## config.mk

```make
export PLATFORM = ihp-sg13g2
export DESIGN_NAME = sub32_serial_flat
export DESIGN_NICKNAME = d
export VERILOG_FILES = /design/src/rtl/sub32_serial_if.sv /design/src/rtl/sub32_serial.sv /design/src/flat_wrapper.sv
export SDC_FILE = /design/constraint.sdc
export NUM_CORES = 1
export LEC_CHECK = 0
export ABC_AREA = 0
export BUFFER_PORTS_ARGS = -buffer_cell sg13g2_buf_2
export CELL_PAD_IN_SITES_DETAIL_PLACEMENT = 0
export CELL_PAD_IN_SITES_GLOBAL_PLACEMENT = 2
export CORE_AREA = 18 18 163 202
export DETAILED_ROUTE_END_ITERATION = 12
export DIE_AREA = 0 0 181 220
export PLACE_DENSITY = 0.86
export SLEW_MARGIN = 40
export SYNTH_ARGS = -nofsm -noshare
export SYNTH_HDL_FRONTEND = slang
export SYNTH_SLANG_ARGS = --single-unit
```

## constraint.sdc

```tcl
create_clock -name clk -period 3.46 [get_ports clk]
set_input_delay 0.346 -clock clk [delete_from_list [all_inputs] [get_ports clk]]
set_output_delay 0.346 -clock clk [all_outputs]
set_load 0.05 [all_outputs]
```

## src/rtl/sub32_serial_if.sv

```systemverilog
// Handshake and operand/result bundle for the digit-serial subtractor.
// The sat_mode signal exists only when SUB32_SERIAL_SATURATE_EN is defined.
interface sub32_serial_if #(
  parameter int N = 32
);
  logic         i_valid;
  logic         i_ready;
  logic [N-1:0] a;
  logic [N-1:0] b;
  logic         b_in;
  logic         o_valid;
  logic         o_ready;
  logic [N-1:0] d;
  logic         b_out;
  logic         v_out;
`ifdef SUB32_SERIAL_SATURATE_EN
  logic         sat_mode;

  modport master (
    output i_valid, a, b, b_in, sat_mode, o_ready,
    input  i_ready, o_valid, d, b_out, v_out
  );

  modport slave (
    input  i_valid, a, b, b_in, sat_mode, o_ready,
    output i_ready, o_valid, d, b_out, v_out
  );
`else
  modport master (
    output i_valid, a, b, b_in, o_ready,
    input  i_ready, o_valid, d, b_out, v_out
  );

  modport slave (
    input  i_valid, a, b, b_in, o_ready,
    output i_ready, o_valid, d, b_out, v_out
  );
`endif
endinterface

```

## src/rtl/sub32_serial.sv

```systemverilog
// Digit-serial subtractor d = a - b - b_in, DIGIT_W bits per clock, LSD first.
// Optional saturation enabled by defining SUB32_SERIAL_SATURATE_EN.
module sub32_serial #(
  parameter int N       = 32,
  parameter int DIGIT_W = 4
) (
  input  logic           clk,
  input  logic           rst,
  sub32_serial_if.slave  bus
);

  localparam int NDIG  = N / DIGIT_W;
  localparam int CNT_W = (NDIG > 1) ? $clog2(NDIG) : 1;
  localparam logic [CNT_W-1:0] LAST = CNT_W'(NDIG - 1);

  localparam logic [1:0] IDLE = 2'd0;
  localparam logic [1:0] BUSY = 2'd1;
  localparam logic [1:0] DONE = 2'd2;

  if ((N % DIGIT_W) != 0) begin : g_width_chk
    $error("sub32_serial: N must be an integer multiple of DIGIT_W");
  end

  logic [1:0]       state;
  logic [CNT_W-1:0] cnt;
  logic [N-1:0]     a_sh;
  logic [N-1:0]     b_sh;
  logic [N-1:0]     d_sh;
  logic             borrow;
  logic             a_msb;
  logic             b_msb;
  logic [N-1:0]     d_r;
  logic             b_out_r;
  logic             v_out_r;

  logic [DIGIT_W:0] diff;
  logic [N-1:0]     d_sh_nxt;
  logic             v_nxt;
  logic [N-1:0]     d_fin;

`ifdef SUB32_SERIAL_SATURATE_EN
  logic sat_q;

  function automatic logic [N-1:0] saturate(input logic [N-1:0] raw, input logic brw,
                                            input logic ovf, input logic mode,
                                            input logic neg);
    if (!mode) return brw ? '0 : raw;
    if (ovf)   return neg ? {1'b1, {(N-1){1'b0}}} : {1'b0, {(N-1){1'b1}}};
    return raw;
  endfunction
`endif

  // Extra top bit of the digit subtract carries the digit borrow.
  always_comb begin
    diff     = {1'b0, a_sh[DIGIT_W-1:0]} - {1'b0, b_sh[DIGIT_W-1:0]}
             - {{DIGIT_W{1'b0}}, borrow};
    d_sh_nxt = (d_sh >> DIGIT_W) | (N'(diff[DIGIT_W-1:0]) << (N - DIGIT_W));
    v_nxt    = (a_msb != b_msb) && (d_sh_nxt[N-1] != a_msb);
`ifdef SUB32_SERIAL_SATURATE_EN
    d_fin    = saturate(d_sh_nxt, diff[DIGIT_W], v_nxt, sat_q, a_msb);
`else
    d_fin    = d_sh_nxt;
`endif
  end

  always_ff @(posedge clk or negedge rst) begin
    if (!rst) begin
      state   <= IDLE;
      cnt     <= '0;
      a_sh    <= '0;
      b_sh    <= '0;
      d_sh    <= '0;
      borrow  <= 1'b0;
      a_msb   <= 1'b0;
      b_msb   <= 1'b0;
      d_r     <= '0;
      b_out_r <= 1'b0;
      v_out_r <= 1'b0;
`ifdef SUB32_SERIAL_SATURATE_EN
      sat_q   <= 1'b0;
`endif
    end else begin
      case (state)
        IDLE: begin
          if (bus.i_valid) begin
            a_sh   <= bus.a;
            b_sh   <= bus.b;
            borrow <= bus.b_in;
            a_msb  <= bus.a[N-1];
            b_msb  <= bus.b[N-1];
            cnt    <= '0;
`ifdef SUB32_SERIAL_SATURATE_EN
            sat_q  <= bus.sat_mode;
`endif
            state  <= BUSY;
          end
        end
        BUSY: begin
          a_sh   <= a_sh >> DIGIT_W;
          b_sh   <= b_sh >> DIGIT_W;
          d_sh   <= d_sh_nxt;
          borrow <= diff[DIGIT_W];
          cnt    <= cnt + 1'b1;
          // Last digit: publish the result so outputs change only on completion.
          if (cnt == LAST) begin
            d_r     <= d_fin;
            b_out_r <= diff[DIGIT_W];
            v_out_r <= v_nxt;
            state   <= DONE;
          end
        end
        DONE: begin
          if (bus.o_ready) state <= IDLE;
        end
        default: state <= IDLE;
      endcase
    end
  end

  assign bus.i_ready = (state == IDLE);
  assign bus.o_valid = (state == DONE);
  assign bus.d       = d_r;
  assign bus.b_out   = b_out_r;
  assign bus.v_out   = v_out_r;

endmodule
```

## src/flat_wrapper.sv

```systemverilog
// flat-port wrapper written by rule: the top's interface ports become plain ports
module sub32_serial_flat 
#(
  parameter int N       = 32,
  parameter int DIGIT_W = 4
)
  (clk, rst, bus_i_valid, bus_a, bus_b, bus_b_in, bus_o_ready, bus_i_ready, bus_o_valid, bus_d, bus_b_out, bus_v_out);
  sub32_serial_if #(.N(N)) bus_i ();
  input  logic clk;
  input  logic rst;
  input wire logic [$bits(bus_i.i_valid)-1:0] bus_i_valid;
  input wire logic [$bits(bus_i.a)-1:0] bus_a;
  input wire logic [$bits(bus_i.b)-1:0] bus_b;
  input wire logic [$bits(bus_i.b_in)-1:0] bus_b_in;
  input wire logic [$bits(bus_i.o_ready)-1:0] bus_o_ready;
  output wire logic [$bits(bus_i.i_ready)-1:0] bus_i_ready;
  output wire logic [$bits(bus_i.o_valid)-1:0] bus_o_valid;
  output wire logic [$bits(bus_i.d)-1:0] bus_d;
  output wire logic [$bits(bus_i.b_out)-1:0] bus_b_out;
  output wire logic [$bits(bus_i.v_out)-1:0] bus_v_out;
  assign bus_i.i_valid = bus_i_valid;
  assign bus_i.a = bus_a;
  assign bus_i.b = bus_b;
  assign bus_i.b_in = bus_b_in;
  assign bus_i.o_ready = bus_o_ready;
  assign bus_i_ready = bus_i.i_ready;
  assign bus_o_valid = bus_i.o_valid;
  assign bus_d = bus_i.d;
  assign bus_b_out = bus_i.b_out;
  assign bus_v_out = bus_i.v_out;
  sub32_serial #(.N(N), .DIGIT_W(DIGIT_W)) u_core (.clk(clk), .rst(rst), .bus(bus_i));
endmodule
```

==> reports/metrics.cfg, run 1 <==
[outcome]
status=finished with violations
violations=max-fanout violations

[die]
die_w_um=181
pin_count=105
die_h_um=220
core_um2=26200
start_util_pct=41.2
nWellTaps=0
die-area_um2=39800
num_rows=48

[cells_and_area]
final_cell_mix=dfrbpq_1, buf_2, nand2_1
final_nets=807
fin_area_um2=13400
drive_gt1_share_pct=21.4
final_common_cell=dfrbpq_1
areaGrowthSynthToFinish_pct=24.6
stdcell_count=742
diodes=0

[worst_setup_path]
path_max_fanout=8
ff2ff_path_depth=6
critPathCapture=u_core.bus.d[11]
crit_start=u_core.state[0]
rr_startpoint=u_core.state[0]
end_kind=flip-flop
r2r_setup_slack_ps=1710
path_class=flip-flop to flip-flop
cp_data_required_time_ps=3700
crit_arrival_ps=1990
regToRegEndpoint=u_core.bus.d[11]
worstSetupStartpointType=flip-flop

[cts]
path_clk_slew_ps=20
clock_path_buffers=3
clock_latency_ps=360
clock_sinks=134
postCtsHoldBufs=0
cts_tree=built
htree_levels=5
cts_root_buffer=buf_8
postCtsSetupBuffers=0
numCtsBuffers=49
postCtsResizedCells=0

[yosys]
yosysUniqueCellTypes=28
yosysWarnings=1
syn-cell-area_um2=10800
syn_inst=552
ys_ff_latch=134
syn_nets=621
avgSynthCellArea_um2=19.5
ys_seq_area_share_pct=60.8

[power]
p_leak_nw=894
vdd_drop_max_mv=5.83
powerDensity_nw_per_um2=521

[routing]
routed_wl_um=19800
route.detailed.drc=0
vias=4367
wl_per_cell_um=26.7
dr.pass1.iters=4
route.metal3.wl_um=8980
ant_nets=0
wl_metal4_um=162
wl_metal2_um=10700
vias_per_cell=5.89
drt_first_iter_violations=176

[min_path]
hold_path_class=input port to flip-flop

[global_route]
grt_pass1_vias=4829
grt_max_degree=17
overflow=0
busiest_layer=Metal2
grtUsagemetal3_pct=11.0
grtUsagemetal4_pct=0
grt_antenna_before_repair=0
grt_pass1_wl_um=32000
gr-usage-all-layers_pct=6.93
grtUsagemetal2_pct=17.5

[place]
gp_congestion=0.522
dpl.cell_count=687
placed_area_um2=11900
dp_hpwl_um=15100
port_buffers=104

[sta]
drv_slew=0
hold_viol_final=0
worst_slew_pin_slew_ps=354
finalSetupViolCount=0
drv_fanout=1
finalCritPeriodShare_pct=50.7
min_period_ps=1750
max_slew_margin_pct=85.9
rsz0062_at_grt=no
fin_worst_skew_ps=9.51
finalSetupTns_ps=0
max_freq_ghz=0.570

[job]
drv_cap=0

==> flip-flops by register name (all words and copies together) (netlist names) <==
signal,cells
u_core.a_msb,1
u_core.a_sh,32
u_core.b_msb,1
u_core.b_sh,32
u_core.borrow,1
u_core.bus.b_out,1
u_core.bus.d,32
u_core.bus.v_out,1
u_core.cnt,3
u_core.d_sh,28
u_core.state,2
==> worst min path at each step <==
stage / start / end / slack [ps] / cells past startpoint
after global placement: u_core.b_sh[14] / u_core.b_sh[14] / 270 / 2
after global routing: rst / u_core.a_sh[13] / 150 / 1
after CTS: bus_a[31] / u_core.a_sh[31] / 140 / 3
final: bus_a[28] / u_core.a_sh[28] / 170 / 3
after floorplan: u_core.a_sh[10] / u_core.a_sh[10] / 260 / 2
after detailed placement: u_core.a_sh[19] / u_core.a_sh[19] / 270 / 2
==> Yosys cell counts (all sizes together) <==
| cell | n | area (um^2) |
|---|---|---|
| a21o | 2 | 25.4 |
| and4 | 1 | 14.5 |
| dfrbpq | 134 | 6560 |
| inv | 15 | 81.6 |
| nand4 | 6 | 65.3 |
| a22oi | 10 | 108 |
| nand3 | 5 | 45.4 |
| a21oi | 57 | 517 |
| or2 | 1 | 10.9 |
| nor2b | 4 | 36.3 |
| nor3 | 4 | 43.5 |
| a221oi | 2 | 29.0 |
| nor2 | 7 | 50.8 |
| nand2 | 70 | 508 |
| and3 | 1 | 12.7 |
| o21ai | 68 | 617 |
| or4 | 1 | 14.5 |
| xnor2 | 3 | 43.5 |
| buf | 38 | 325 |
| mux2 | 57 | 1030 |
| and2 | 56 | 508 |
| xor2 | 4 | 58.1 |
| nand2b | 6 | 76.2 |
==> worst max-delay path, stage by stage, from the launching register on <==
cell and delay [ps]:
dfrbpq_1 250, nor2b_1 290, nand4_1 390, buf_1 210
buf_1 160, buf_1 170, mux2_1 170
==> logic make-up (layout without fill, tap and decap cells) <==
family	after synthesis	count (layout)	synth area share (%)
DFF	134	134	60.8
AOI/OAI and AO/OA	139	139	12.0
muxes	57	57	9.59
buffers and inverters	53	243	3.77
and+or+nand+nor	162	162	12.8
xor gates and xnor gates	7	7	0.942
==> area by class of cell <==
type | instances | area (um^2)
fillers | 1466 | 12800
inverters | 15 | 81.6
multi-input cells | 365 | 3820
repair buffers | 173 | 1440
clock inverters | 6 | 32.7
flip-flops and latches | 134 | 6560
clock buffers | 49 | 1500
==> report_power, final <==
group | switching [mW] | internal (mW) | total [mW]
sequential | 0.267 | 3.06 | 3.33
clock | 0.560 | 1.37 | 1.93
combinational | 0.992 | 0.751 | 1.74
total | 1.82 | 5.19 | 7.01
==> stage by stage <==
step	total power, mW	setup slack (ps)	utilization, %	hold slack, ps
finish	7.01	1710	51.3	166
global route	7.35	1540	51.3	152
detailed placement	5.11	1690	45.4	275
global placement	5.06	1760	45.4	270
CTS	7.06	1650	51.3	142
floorplan	4.60	2270	-	262
==> per-layer routing <==
layer,share of wire [%],vias to the layer above
Metal5,0,-
Metal4,0.82,0
Metal3,45,34
Metal2,54,1961
Metal1,-,2372
No activity file was read; power rests on OpenSTA's default activity.
==> run 2: changes to the inputs <==
--- a/config.mk
+++ b/config.mk
@@ -5,14 +5,14 @@
 export SDC_FILE = /design/constraint.sdc
 export NUM_CORES = 1
 export LEC_CHECK = 0
-export ABC_AREA = 0
+export ABC_AREA = 1
 export BUFFER_PORTS_ARGS = -buffer_cell sg13g2_buf_2
 export CELL_PAD_IN_SITES_DETAIL_PLACEMENT = 0
 export CELL_PAD_IN_SITES_GLOBAL_PLACEMENT = 2
-export CORE_AREA = 18 18 163 202
+export CORE_AREA = 18 18 172 213
 export DETAILED_ROUTE_END_ITERATION = 12
-export DIE_AREA = 0 0 181 220
-export PLACE_DENSITY = 0.86
+export DIE_AREA = 0 0 190 231
+export PLACE_DENSITY = 0.8
 export SLEW_MARGIN = 40
 export SYNTH_ARGS = -nofsm -noshare
 export SYNTH_HDL_FRONTEND = slang
==> constraint.sdc (replaced) <==
create_clock -name clk -period 1.8 [get_ports clk]
set_input_delay 0.18 -clock clk [delete_from_list [all_inputs] [get_ports clk]]
set_output_delay 0.18 -clock clk [all_outputs]
set_load 0.05 [all_outputs]
==> run 2 against run 1 <==
The flow still finishes with violations (max-fanout violations). Non-clock buffer count increased by 20. Clock power increased by 92%. Worst hold slack got worse by 120 ps. Worst setup slack got worse by 1300 ps. Cell count increased by 12%. Critical path depth increased by 4. Register-to-register slack got worse by 1300 ps. Highest routed layer is now Metal5. Combinational power increased by 120%. Design area increased by 0.45%. Clock skew increased by 5.7 ps. Via count increased by 7.3%.
==> reports/metrics.cfg, run 2 <==
[worst_setup_path]
worstSetupStartpointType=flip-flop
cpMostUsedCell=buf_1
crit_slowest_cell=dfrbpq_1
end_kind=flip-flop
slowest_delay_ps=190
rr_startpoint=u_core.state[0]
path_max_fanout=8
cp_data_required_time_ps=2030
regToRegEndpoint=u_core.a_sh[20]
ff2ff_path_depth=10
worstPathCellList=inv_1 > nor2_2 > inv_4 > buf_1 > buf_1 > buf_1 > buf_1 > buf_1 > o21ai_1 > a22oi_1
r2r_setup_slack_ps=390
crit_arrival_ps=1640
path_class=flip-flop to flip-flop

[global_route]
grt_antenna_before_repair=0
gr-usage-all-layers_pct=6.50
grt_pass1_vias=5065
overflow=0
grt_max_degree=17
grt_pass1_wl_um=33300

[power]
p_leak_nw=1090
p_sw_share_pct=28.9
power_frac_seq_pct=46.6
vdd_drop_max_mv=8.14
internal_power_mw=10.0
power_mw=14.1
pwr-share-clk_pct=26.3
switching_power_mw=4.08
p_comb_share_pct=27.1
powerDensity_nw_per_um2=1040

[cells_and_area]
drive_gt1_share_pct=21.0
fin_area_um2=13500
final_nets=899
diodes=0
fin_util_pct=45.6
final_cell_mix=dfrbpq_1, buf_2, inv_1
areaGrowthSynthToFinish_pct=25.2
final_common_cell=dfrbpq_1

[sta]
drv_slew=0
max_freq_ghz=0.708
rsz0062_at_grt=no
finalCritPeriodShare_pct=78.4
drv_fanout=1
max_slew_margin_pct=90.8
finalSetupViolCount=0
hold_viol_final=0
finalSetupTns_ps=0
worst_slew_pin_slew_ps=231
final.setup.worst_slack_ps=388
fin_worst_skew_ps=15.2
min_period_ps=1410

[place]
port_buffers=104
dp_hpwl_um=16100
pre_cts_ws_ps=391
placed_area_um2=11800
gp_congestion=0.519

[cts]
cts_tree=built
postCtsSetupBuffers=0
clock_latency_ps=370
path_clk_slew_ps=30
htree_levels=5
clock_path_buffers=3
cts_root_buffer=buf_8
numCtsBuffers=49
clock_sinks=134

[die]
die-area_um2=43900
die_h_um=231
pin_count=105
num_rows=51
start_util_pct=36.4
core_um2=29600
nWellTaps=0
die_w_um=190

[yosys]
yosysWarnings=1
syn-cell-area_um2=10800
netlist_top_cells_area=dfrbpq_1, o21ai_1, nand2_1, a22oi_1, inv_1
synth_top_area_share_pct=60.8
ys_seq_area_share_pct=60.8
syn_inst=626
ys_ff_latch=134
yosysUniqueCellTypes=24
avgSynthCellArea_um2=17.2
synth_most_common_cell=dfrbpq_1
syn_nets=695
synth_top_cells_by_count=dfrbpq_1, inv_1, nand2_1
synth_flop_cell=dfrbpq_1
netlist.top_cell.by_area=dfrbpq_1

[routing]
ant_nets=0
routed_wl_um=20900
wl_per_cell_um=25.0
route.detailed.drc=0
vias_per_cell=5.62
drt_first_iter_violations=163
dr.pass1.iters=4
vias=4684

[min_path]
worstHoldPathCells=3
hold-path-endpoint=u_core.state[1]
min-delay-start=bus_o_ready
hold_path_class=input port to flip-flop

[outcome]
status=finished with violations
violations=max-fanout violations

[job]
drv_cap=0

run 2: timing repair:
item                                   in CTS  in global routing
endpoints found under the hold margin       9                  0
hold buffers                                8                  0
gates resized for setup                     0                  0
run 2: per-stage QoR:
step,hold slack [ps],cells
final,43.3,834
after global routing,27.7,834
after CTS,24.9,834
after detailed placement,277,771
after global placement,275,771
after floorplan,261,626
run 2: layout make-up:
class,count,area (um^2)
fill,1797,16100
timing repair buffer,193,1670
sequential,134,6560
clock inverter,6,32.7
inverter,100,552
multi-input combinational,352,3180
clock buffer,49,1500
run 2: worst max-delay path by stage:
stage / start / end / cells after the start
2_1_floorplan: u_core.state[0] / u_core.bus.d[15] / 8
3_3_place_gp: u_core.state[0] / u_core.a_sh[22] / 10
3_5_place_dp: u_core.state[0] / u_core.a_sh[26] / 10
4_1_cts: u_core.state[0] / u_core.a_sh[26] / 10
5_1_grt: u_core.state[0] / u_core.a_sh[26] / 10
6_report: u_core.state[0] / u_core.a_sh[20] / 10
run 2: layer usage:
| metal | global-route usage (%) | vias to the layer above | wire length (um) |
|---|---|---|---|
| Metal4 | 0 | 4 | 324 |
| Metal2 | 16.5 | 2070 | 11300 |
| Metal1 | - | 2568 | - |
| Metal3 | 10.2 | 42 | 9270 |
| Metal5 | 0 | - | 7 |
run 2: cells by family (layout without fill, tap and decap cells):
logic type             Yosys count  count (layout)  share of synthesized area (%)
buffers and inverters          140             348                           9.69
multiplexers                     8               8                           1.35
AO/OA/AOI/OAI                  183             183                           16.5
AND/OR/NAND/NOR                158             158                           11.2
flip-flops                     134             134                           60.8
XOR/XNOR                         3               3                          0.404
run 2: power groups by stage:
stage / clock (mW) / sequential (mW) / combinational (mW)
after floorplan: 0 / 7.08 / 2.29
after global placement: 0 / 6.59 / 3.77
after detailed placement: 0 / 6.62 / 3.85
after CTS: 3.75 / 6.60 / 3.88
after global routing: 3.90 / 6.69 / 4.32
final: 3.71 / 6.57 / 3.82
run 2: worst max-delay path: cells and delay by family, from the launching register on:
kind	cells	cell delay, ps
DFF	1	190
AOI/OAI and AO/OA	2	150
buffers and inverters	7	870
and+or+nand+nor	1	80
